### src/rtl/fib_seq.sv
// Fibonacci program sequencer: walks a fixed instruction program that leaves F(n) in R0
// and emits one opcode/operand pair per cycle to an external datapath.
module fib_seq #(
    parameter int SIZE = 4
) (
    input  logic            clk,
    input  logic            rst,
    input  logic            start,
    input  logic [SIZE-1:0] n,
    input  logic            en,
    output logic [2:0]      op_code,
    output logic [1:0]      Opr1,
    output logic [1:0]      Opr2,
    output logic            busy,
    output logic            done
);

    localparam logic [2:0] OP_NOOP  = 3'b000;
    localparam logic [2:0] OP_SET   = 3'b001;
    localparam logic [2:0] OP_INC   = 3'b010;
    localparam logic [2:0] OP_STORE = 3'b101;
    localparam logic [2:0] OP_ADD   = 3'b110;
    localparam logic [2:0] OP_COPY  = 3'b111;

    localparam logic [1:0] R_A    = 2'd0;
    localparam logic [1:0] R_B    = 2'd1;
    localparam logic [1:0] R_TEMP = 2'd2;

    localparam logic [SIZE-1:0] CNT_ONE = SIZE'(1);

    typedef enum logic [3:0] {
        IDLE, INIT0, INIT1, INIT2, L_COPY, L_ADD, L_MOV, STORE, DONE
    } state_t;

    typedef struct packed {
        logic [2:0] op;
        logic [1:0] opr1;
        logic [1:0] opr2;
        logic       busy;
        logic       done;
    } ctl_t;

    state_t          state;
    state_t          nxt;
    logic [SIZE-1:0] cnt;
    ctl_t            ctl;

    // Control word for a state; fields not used by that state stay zero.
    function automatic ctl_t decode(input state_t s);
        ctl_t c;
        c = '0;
        case (s)
            INIT0:   begin c.op = OP_SET;   c.opr1 = R_A; end
            INIT1:   begin c.op = OP_SET;   c.opr1 = R_B; end
            INIT2:   begin c.op = OP_INC;   c.opr1 = R_B; end
            L_COPY:  begin c.op = OP_COPY;  c.opr1 = R_TEMP; c.opr2 = R_B;    end
            L_ADD:   begin c.op = OP_ADD;   c.opr1 = R_B;    c.opr2 = R_A;    end
            L_MOV:   begin c.op = OP_COPY;  c.opr1 = R_A;    c.opr2 = R_TEMP; end
            STORE:   begin c.op = OP_STORE; c.opr1 = R_A; end
            DONE:    c.op = OP_NOOP;
            default: c.op = OP_NOOP;
        endcase
        c.busy = (s != IDLE);
        c.done = (s == DONE);
        return c;
    endfunction

    // NOTE: nxt is assigned before any branch so no path leaves it unassigned (no latch).
    always_comb begin
        nxt = state;
        if (state == IDLE) begin
            if (start) nxt = INIT0;
        end else if (en) begin
            case (state)
                INIT0:   nxt = INIT1;
                INIT1:   nxt = INIT2;
                INIT2:   nxt = (cnt != '0) ? L_COPY : STORE;
                L_COPY:  nxt = L_ADD;
                L_ADD:   nxt = L_MOV;
                L_MOV:   nxt = (cnt == CNT_ONE) ? STORE : L_COPY;
                STORE:   nxt = DONE;
                default: nxt = IDLE;
            endcase
        end
    end

    // NOTE: registered state uses non-blocking assignments so every flop samples pre-edge values.
    always_ff @(posedge clk) begin
        if (rst) begin
            state <= IDLE;
            cnt   <= '0;
            ctl   <= '0;
        end else begin
            state <= nxt;
            ctl   <= decode(nxt);
            if (state == IDLE && start)
                cnt <= n;
            else if (state == L_MOV && en)
                cnt <= cnt - CNT_ONE;
        end
    end

    // A stalled cycle must issue a noop to the datapath; busy reflects the held state.
    assign op_code = en ? ctl.op   : OP_NOOP;
    assign Opr1    = en ? ctl.opr1 : 2'd0;
    assign Opr2    = en ? ctl.opr2 : 2'd0;
    assign done    = en & ctl.done;
    assign busy    = ctl.busy;

endmodule
### config.mk
export PLATFORM = ihp-sg13g2
export DESIGN_NAME = fib_seq
export DESIGN_NICKNAME = d
export VERILOG_FILES = /design/src/rtl/fib_seq.sv
export SDC_FILE = /design/constraint.sdc
export NUM_CORES = 1
export LEC_CHECK = 0
export ABC_AREA = 1
export BUFFER_PORTS_ARGS = -buffer_cell sg13g2_buf_2
export CAP_MARGIN = 5
export CORE_MARGIN = 20
export CORE_UTILIZATION = 40
export DETAILED_ROUTE_END_ITERATION = 8
export PLACE_DENSITY_LB_ADDON = 0.05
export SKIP_LAST_GASP = 1
export SLEW_MARGIN = 5
export SYNTH_ARGS = -nofsm -noshare
export SYNTH_HDL_FRONTEND = slang
export SYNTH_SLANG_ARGS = --single-unit
### constraint.sdc
create_clock -name clk -period 0.85 [get_ports clk]
set_input_delay 0.085 -clock clk [delete_from_list [all_inputs] [get_ports clk]]
set_output_delay 0.085 -clock clk [all_outputs]
set_load 0.005 [all_outputs]
==> flow_summary.yaml, run 1 <==
clock_tree:
  cts.htree.levels: 2
  tritoncts: "done"
  cts-root-to-sink-buffers: 2
  clkLatencyLatePin_ns: 0.20
  clock_sink_count: 17
  clockRootBuffer: "buf_2"
  numCtsBuffers: 5
  cts-hold-fix-buffers: 0
  cts.reportedPaths.clkPinSlew_ns: 0.06
setup_path:
  chain_of_cells_forming_the_critical_path: "nor2_1, o21ai_1, nand3_1, buf_1, nor3_1"
  launch_point_of_the_worst_reg_to_reg_path: "state[3]$_SDFF_PP0_"
  worst-r2r-setup-slack_ns: -0.14
  critical_path.max_fanout: 5
  worst_r2r_path_depth: 5
  regToRegEndpoint: "ctl[5]$_SDFF_PP0_"
  crit_required_ns: 0.91
  wp_data_arrival_ns: 1.05
  cp_top_family: "simple AND/OR/NAND/NOR gates"
  cpPeakStageDelay_ns: 0.22
  critPathCaptureType: "flip-flop"
  crit_start_category: "flip-flop"
  worstSetupPathDepth: 5
  sum_of_buffers_and_inverters_on_the_critical_path: 1
  crit_slowest_cell: "dfrbpq_2"
  worstSetupPathType: "flip-flop to flip-flop"
route:
  residual_drc: 0
  detailroute.wirelength.metal4_um: 85
  drtPass1Iterations: 4
  detailedRoute.firstIterationViolations: 34
  post_drt_via_cell_ratio: 4.827
  routed_wl_um: 3577
  dr_total_vias: 1004
  wl_metal2_um: 2220
  avgRoutedWirePerCell_um: 17.20
  top_signal_layer_used: "Metal4"
  drtAntennaViolNets: 0
  metal3_length_um: 1272
synth:
  ys_dominant_reg_cell: "dfrbpq_1"
  synthesis.area_sq_um: 1820
  sequential_share_of_the_synthesized_area_pct: 45.76
  synth.top_cell.area_share_pct: 45.76
  synth.yosys.warnings: 1
  synth.avg_cell_area_sq_um: 13.48
  netlist-cell-type-count: 24
  yosys-top-cells-area: "dfrbpq_1 (46%), nand2_1 (9.2%), nor2_1 (5.6%), inv_1 (5.4%), a21oi_1 (5.0%)"
  yosysMostFrequentCell: "nand2_1"
  synth_top_cell_by_area: "dfrbpq_1"
  yosys-top-cells-count: "nand2_1 (23), inv_1 (18), dfrbpq_1 (17)"
  synth.ff_latch_count: 17
  synth_cells: 135
run_status:
  run_status: "finished with violations"
  violations_in_the_final_reports: "negative setup slack"
min_path:
  timing.hold.worst.start: "rst"
  hold_end: "ctl[8]$_SDFF_PP0_"
  hold-path-cell-count: 2
  hold_path_class: "input pin to flip-flop"
timing:
  period_needed_ns: 0.9938
  timing_hold_violations_final: 0
  finalCritPeriodShare_pct: 116.9
  setup_slack_ns: -0.1438
  final-setup-viol-count: 15
  number_of_max_fanout_violations_in_the_final_report: 0
  fin_skew_ns: 0.01251
  max_slew.worst_pin.slew_ns: 0.2130
  unrepaired_setup_endpoints_after_global_routing: "true"
  final-max-slew-violation-count: 0
  slew_headroom_pct: 91.50
  max_freq_mhz: 1006
layout:
  ff_latch_area_sq_um: 843.7
  finalInstanceArea_sq_um: 2477
  nFillCells: 262
  post_route_cells_drive_above_1_share_pct: 36.06
  flow.area_growth_from_synthesis_pct: 36.09
  multi_input_comb_area_sq_um: 887.2
  finalNetCount: 215
  antenna_cells_inserted: 0
power:
  power.density_cell_area_nw_per_um2: 736.3
  static-leakage-power_nw: 124.8
  ir_worst_vdd_uv: 14530
grt:
  first_pass_grt_wire_length_um: 5652
  grt.overflow.total: 0
  antenna_found_initial: 0
  grt_max_degree: 9
  globalRouteTotalUtil_pct: 4.759
  via_count_of_the_first_global_routing_pass: 958
placement:
  gp_congestion: 0.4706
  pre_cts_slack_ns: -0.1555
  quantity_of_i_o_buffers_inserted_on_ports: 16
  dpl-instance-area_sq_um: 2302
  dp_hpwl_um: 2706
floorplanning:
  i_o_pin_cnt: 17
  core_area_sq_um: 4318
  floorplan.initialDensity_pct: 42.14
  area_of_the_die_sq_um: 11550
  nWellTaps: 0
  die_w_um: 107.5
  die-height_um: 107.5
  core.rowCount: 17
run:
  max_cap_violations: 0
-- per-stage QoR --
| stage | utilization, % | cells | hold WS, ns | setup TNS [ns] | total power, mW |
|---|---|---|---|---|---|
| after detailed placement | 53.32 | 194 | 0.2945 | -1.243 | 1.481 |
| after CTS | 56.72 | 207 | 0.08132 | -1.344 | 1.825 |
| after global routing | 57.35 | 208 | 0.08853 | -3.096 | 1.910 |
| final | 57.35 | 208 | 0.09795 | -1.635 | 1.824 |
| after global placement | 53.32 | 194 | 0.2862 | -0.9289 | 1.471 |
| after floorplan | - | 151 | 0.1424 | -0.08122 | 1.366 |
-- what timing repair did --
action                                  4_1_cts  5_1_grt
endpoints found under the setup margin       15       17
gates resized for setup                      13        6
pin swaps                                    16       11
hold endpoints to repair                      0        0
setup buffers                                 5        1
-- metal layers --
metal | GRT usage [%] | vias to the layer above
Metal1 | - | 562
Metal2 | 13.61 | 419
Metal3 | 6.374 | 23
Metal4 | 0 | 0
Metal5 | 0 | -
-- final cells by class --
| class | instances | area share [%] |
|---|---|---|
| Timing Repair Buffer | 52 | 16.85 |
| Tie cell | 17 | 4.982 |
| Sequential cell | 17 | 34.07 |
| Clock inverter | 3 | 0.6593 |
| Inverter | 23 | 5.788 |
| Clock buffer | 5 | 1.831 |
| Multi-Input combinational cell | 91 | 35.82 |
-- logic make-up after synthesis --
group | after synthesis | synth area share (%)
DFF | 17 | 45.76
buffers and inverters | 26 | 8.973
and+or+nand+nor | 67 | 31.81
other | 1 | 0.3988
AOI/OAI and AO/OA | 23 | 12.26
xor gates and xnor gates | 1 | 0.7976
-- sequential cells by signal, indices dropped and copies added, names as in the netlist --
name   cells
busy       1
cnt        4
ctl        8
state      4
-- where the power goes --
group | internal [mW] | total, mW | switching (mW)
Clock | 0.127 | 0.314 | 0.186
Combinational | 0.141 | 0.333 | 0.192
Sequential | 1.15 | 1.18 | 0.0241
Total | 1.42 | 1.82 | 0.403
-- worst max path at each step --
stage	from	end	slack, ns
floorplan	state[1]$_SDFF_PP0_	ctl[6]$_SDFF_PP0_	-0.03
global placement	state[3]$_SDFF_PP0_	cnt[1]$_SDFFE_PP0P_	-0.11
detailed placement	state[3]$_SDFF_PP0_	cnt[0]$_SDFFE_PP0P_	-0.16
CTS	state[3]$_SDFF_PP0_	cnt[0]$_SDFFE_PP0P_	-0.13
global route	state[3]$_SDFF_PP0_	ctl[5]$_SDFF_PP0_	-0.24
finish	state[3]$_SDFF_PP0_	ctl[5]$_SDFF_PP0_	-0.14
-- placed cells by master (no fill, tap or decap), types with 2 or more instances in the layout --
cell type	count
buf_1	30
buf_2	27
nand2_1	19
inv_1	18
nor2_2	17
tiehi	17
nand2_2	11
dfrbpq_1	11
o21ai_1	9
inv_2	7
a21oi_1	7
nand3_1	6
dfrbpq_2	6
nor2_1	5
a21oi_2	4
a22oi_1	2
nor3_1	2
nand2b_1	2
-- worst reg2reg max path: cells and delay by family (launching register included) --
kind | cells | stage delay [ns]
simple gates | 3 | 0.33
flops | 1 | 0.22
compound gates | 1 | 0.19
buf+inv | 1 | 0.12
(Power assumes the default switching activity.)
==> run 2: changes to the inputs <==
Settings changed: CORE_MARGIN 20 to unset.
==> flow_summary.yaml, run 2 (synthesis gave the netlist of run 1 again) <==
layout:
  finalInstanceArea_sq_um: 2486
  post-route-util_pct: 57.98
  leading_cell_types_in_the_layout_fill_and_taps_excluded: "buf_1 (32), buf_2 (25), nand2_1 (20), inv_1 (20), tiehi (17)"
  antenna_cells_inserted: 0
  largest_reg_flops: 8
  layout_cells_excl_fill: 209
  top_regs: "ctl x8, cnt x4, state x4"
  nFillCells: 260
  finalNetCount: 216
  flow.area_growth_from_synthesis_pct: 36.59
  post_route_cells_drive_above_1_share_pct: 33.49
  layout.cells.most_common: "buf_1"
  registers.top_by_ff_count: "ctl"
clock_tree:
  numCtsBuffers: 5
  tritoncts: "done"
  clockRootBuffer: "buf_2"
  clock_sink_count: 17
  cts-hold-fix-buffers: 0
  cts-root-to-sink-buffers: 2
  clkLatencyLatePin_ns: 0.19
  cts.htree.levels: 2
  cts.reportedPaths.clkPinSlew_ns: 0.06
floorplanning:
  area_of_the_die_sq_um: 10500
  nWellTaps: 0
  die_w_um: 102.5
  core_area_sq_um: 4287
  floorplan.initialDensity_pct: 42.45
  core.rowCount: 17
  die-height_um: 102.5
  i_o_pin_cnt: 17
run_status:
  run_status: "finished with violations"
  violations_in_the_final_reports: "negative setup slack"
min_path:
  hold_path_class: "input pin to flip-flop"
route:
  residual_drc: 0
  post_drt_via_cell_ratio: 4.703
  detailedRoute.firstIterationViolations: 34
  drtPass1Iterations: 5
  routed_wl_um: 3361
  avgRoutedWirePerCell_um: 16.08
  drtAntennaViolNets: 0
  dr_total_vias: 983
power:
  power.density_cell_area_nw_per_um2: 732.0
  report.power.total_mw: 1.820
  ir_worst_vdd_uv: 4047
  static-leakage-power_nw: 121.8
setup_path:
  worst-r2r-setup-slack_ns: -0.15
  wp_data_arrival_ns: 1.06
  critPathLaunch: "state[1]$_SDFF_PP0_"
  worstSetupPathType: "flip-flop to flip-flop"
  crit_start_category: "flip-flop"
  launch_point_of_the_worst_reg_to_reg_path: "state[1]$_SDFF_PP0_"
  worst_r2r_path_depth: 8
  critPathCaptureType: "flip-flop"
  crit_required_ns: 0.92
  critPathCapture: "ctl[2]$_SDFF_PP0_"
  regToRegEndpoint: "ctl[2]$_SDFF_PP0_"
  critical_path.max_fanout: 4
timing:
  unrepaired_setup_endpoints_after_global_routing: "true"
  fin_skew_ns: 0.006920
  setup_slack_ns: -0.1487
  number_of_max_fanout_violations_in_the_final_report: 0
  slew_headroom_pct: 92.87
  max_freq_mhz: 1001
  period_needed_ns: 0.9987
  finalCritPeriodShare_pct: 117.5
  final-max-slew-violation-count: 0
  final-setup-viol-count: 14
  max_slew.worst_pin.slew_ns: 0.1788
  timing_hold_violations_final: 0
placement:
  gp_congestion: 0.4703
  dp_hpwl_um: 2598
  quantity_of_i_o_buffers_inserted_on_ports: 16
  place.detailed.instances: 192
  dpl-instance-area_sq_um: 2286
run:
  max_cap_violations: 0
grt:
  antenna_found_initial: 0
  grt.overflow.total: 0
  first_pass_grt_wire_length_um: 5695
  grt_max_degree: 9
  globalRouteTotalUtil_pct: 5.088
  via_count_of_the_first_global_routing_pass: 982
==> run 2: cell count changes in the layout (fill, tap and decap cells not counted), sizes merged <==
cell,delta
buf,+1
==> run 2: how the worst min path moves through the flow <==
stage | startpoint | endpoint | slack, ns | depth (start not counted)
4_1_cts | rst | state[1]$_SDFF_PP0_ | 0.04 | 2
5_1_grt | rst | state[1]$_SDFF_PP0_ | 0.03 | 2
6_report | rst | state[1]$_SDFF_PP0_ | 0.06 | 2
2_1_floorplan | rst | ctl[8]$_SDFF_PP0_ | 0.14 | 1
3_5_place_dp | rst | state[2]$_SDFF_PP0_ | 0.26 | 2
3_3_place_gp | rst | state[2]$_SDFF_PP0_ | 0.26 | 2
==> run 2: metrics by stage <==
step | hold WS (ns) | setup TNS, ns | setup WS (ns)
after CTS | 0.03826 | -1.837 | -0.1665
final | 0.05519 | -1.719 | -0.1487
after floorplan | 0.1424 | -0.08122 | -0.03084
after global routing | 0.02808 | -3.350 | -0.2741
after global placement | 0.2588 | -1.382 | -0.1404
after detailed placement | 0.2557 | -1.653 | -0.1581
==> run 2: worst max-delay path, cell delays in order, from the launching register on <==
cell and delay [ns]:
dfrbpq_2 0.22, nand2_2 0.06, inv_1 0.05, nor2_1 0.04
o21ai_1 0.05, buf_2 0.11, nand3_1 0.15, buf_1 0.12
nor3_1 0.07
==> run 2: what timing repair did <==
item                       in CTS  in global routing
setup buffers                   5                  5
setup endpoints to repair      16                 17
pin swaps                       9                 10
resized for setup              13                  4
==> run 2: where the power goes <==
group / switching [mW] / internal [mW]
logic: 0.187 / 0.143
registers: 0.0213 / 1.15
clock network: 0.188 / 0.127
total: 0.396 / 1.42
==> run 2: layout make-up <==
class | instances | area [sq um] | area share (%)
sequential | 17 | 843.7 | 33.94
timing repair buffer | 53 | 437.3 | 17.59
multi-input combinational | 91 | 880.0 | 35.40
clock buffer | 5 | 45.36 | 1.825
tie | 17 | 123.4 | 4.963
inverter | 23 | 139.7 | 5.620
clock inverter | 3 | 16.33 | 0.6569
==> run 2: per-layer routing <==
metal   vias up  track usage [%]  routed length (um)
Metal5        -                0                   0
Metal4        0                0                  70
Metal3       16            7.503                1315
Metal2      403            13.70                1974
Metal1      564                -                   -
==> run 3: changes to the inputs <==
Settings changed: CORE_AREA set to 18 18 81 84, CORE_UTILIZATION 40 to unset, DIE_AREA set to 0 0 99 102.
==> flow_summary.yaml, run 3 (synthesis gave the netlist of run 1 again) <==
run_status:
  run_status: "finished with violations"
  violations_in_the_final_reports: "negative setup slack"
grt:
  first_pass_grt_wire_length_um: 5486
  antenna_found_initial: 0
  grt.overflow.total: 0
  via_count_of_the_first_global_routing_pass: 979
  grt_max_degree: 9
  globalRouteTotalUtil_pct: 4.975
power:
  share_comb_of_total_power_pct: 19.3
  internal_power_mw: 1.436
  switching_share_pct: 22.08
  clock_power_share_pct: 17.1
  static-leakage-power_nw: 101.8
  report.power.total_mw: 1.843
  seq_power_share_pct: 63.6
  power.density_cell_area_nw_per_um2: 728.7
  ir_worst_vdd_uv: 5462
  switching_power_mw: 0.4070
clock_tree:
  cts.reportedPaths.clkPinSlew_ns: 0.07
  tritoncts: "done"
  clock_sink_count: 17
  clkLatencyLatePin_ns: 0.19
  numCtsBuffers: 5
  cts-root-to-sink-buffers: 2
  cts.htree.levels: 2
  clockRootBuffer: "buf_2"
timing:
  final-setup-viol-count: 14
  max_slew.worst_pin.slew_ns: 0.1749
  timing_hold_violations_final: 0
  max_freq_mhz: 983.2
  post_route_setup_tns_ns: -1.497
  period_needed_ns: 1.017
  timing.hold.ws_ns: 0.08222
  slew_headroom_pct: 93.03
  final-max-slew-violation-count: 0
  setup_slack_ns: -0.1671
  finalCritPeriodShare_pct: 119.7
  fin_skew_ns: 0.01212
  number_of_max_fanout_violations_in_the_final_report: 0
  unrepaired_setup_endpoints_after_global_routing: "true"
setup_path:
  sum_of_buffers_and_inverters_on_the_critical_path: 2
  worst_r2r_path_depth: 7
  critPathCaptureType: "flip-flop"
  crit_slowest_cell: "dfrbpq_2"
  wp_data_arrival_ns: 1.07
  worstSetupPathDepth: 7
  crit_start_category: "flip-flop"
  cpPeakStageDelay_ns: 0.23
  worstSetupPathType: "flip-flop to flip-flop"
  crit_required_ns: 0.91
  cp_top_family: "simple AND/OR/NAND/NOR gates"
  chain_of_cells_forming_the_critical_path: "nor2_2, buf_1, nand2_2, nor2b_2, nand3_1, buf_2, nor3_2"
  critical_path.max_fanout: 4
floorplanning:
  die-height_um: 102
  nWellTaps: 0
  area_of_the_die_sq_um: 10100
  i_o_pin_cnt: 17
  floorplan.initialDensity_pct: 45.38
  core_area_sq_um: 4010
  die_w_um: 99
  core.rowCount: 17
placement:
  gp_congestion: 0.4622
  quantity_of_i_o_buffers_inserted_on_ports: 16
  dp_hpwl_um: 2553
layout:
  finalNetCount: 219
  antenna_cells_inserted: 0
  flow.area_growth_from_synthesis_pct: 38.98
  layout.cells.most_common: "buf_1"
  post_route_cells_drive_above_1_share_pct: 35.85
  leading_cell_types_in_the_layout_fill_and_taps_excluded: "buf_1 (31), buf_2 (28), nand2_1 (20)"
  registers.top_by_ff_count: "ctl"
  largest_reg_flops: 8
  top_regs: "ctl x8, cnt x4, state x4"
route:
  residual_drc: 0
  wl_metal2_um: 2000
  detailedRoute.firstIterationViolations: 65
  post_drt_via_cell_ratio: 4.783
  drtPass1Iterations: 4
  detailroute.wirelength.metal4_um: 63
  top_signal_layer_used: "Metal4"
  routed_wl_um: 3352
  metal3_length_um: 1288
  drtAntennaViolNets: 0
  dr_total_vias: 1014
  avgRoutedWirePerCell_um: 15.81
run:
  max_cap_violations: 0
min_path:
  hold_path_class: "input pin to flip-flop"
  hold-path-cell-count: 2
run 3: changes by cell type in the layout (fill, tap and decap cells not counted), sizes merged:
cell,before,now
buf,58,61
run 3: power by group through the flow:
| stage | clock network, mW | logic [mW] | registers, mW |
|---|---|---|---|
| after floorplan | 0 | 0.173 | 1.19 |
| after global placement | 0 | 0.292 | 1.19 |
| after detailed placement | 0 | 0.298 | 1.19 |
| after CTS | 0.325 | 0.332 | 1.17 |
| after global routing | 0.359 | 0.400 | 1.17 |
| final | 0.315 | 0.356 | 1.17 |
run 3: stage by stage:
stage	std cells	util (%)	cell area, sq um	worst slack, ns
after detailed placement	195	57.60	2310	-0.1539
after global routing	212	63.08	2529	-0.2600
after global placement	195	57.60	2310	-0.09195
final	212	63.08	2529	-0.1671
after CTS	210	61.67	2473	-0.1262
after floorplan	151	-	1961	-0.03084
run 3: timing repair:
action	in CTS	in global routing
gates resized for setup	12	11
hold buffers	0	0
pin swaps	17	13
setup endpoints to repair	16	17
setup buffers	7	2
run 3: cell type report:
type                       count  area, sq um
clock inverter                 3        16.33
timing repair buffer          56        471.7
inverter                      23        141.5
fill                         235         1481
multi-input combinational     91        887.2
clock buffer                   5        45.36
tie                           17        123.4
sequential                    17        843.7
run 3: path summary, 6_finish.rpt:
path	start	endpoint	slack, ns
max reg2reg	state[1]$_SDFF_PP0_	ctl[5]$_SDFF_PP0_	-0.17
min	rst	state[0]$_SDFF_PP0_	0.08
min reg2reg	cnt[3]$_SDFFE_PP0P_	cnt[3]$_SDFFE_PP0P_	0.37
max	state[1]$_SDFF_PP0_	ctl[5]$_SDFF_PP0_	-0.17
run 3: layer usage:
| metal | vias up | global-route usage [%] |
|---|---|---|
| Metal2 | 426 | 13.82 |
| Metal5 | - | 0 |
| Metal3 | 19 | 6.800 |
| Metal1 | 569 | - |
| Metal4 | 0 | 0 |
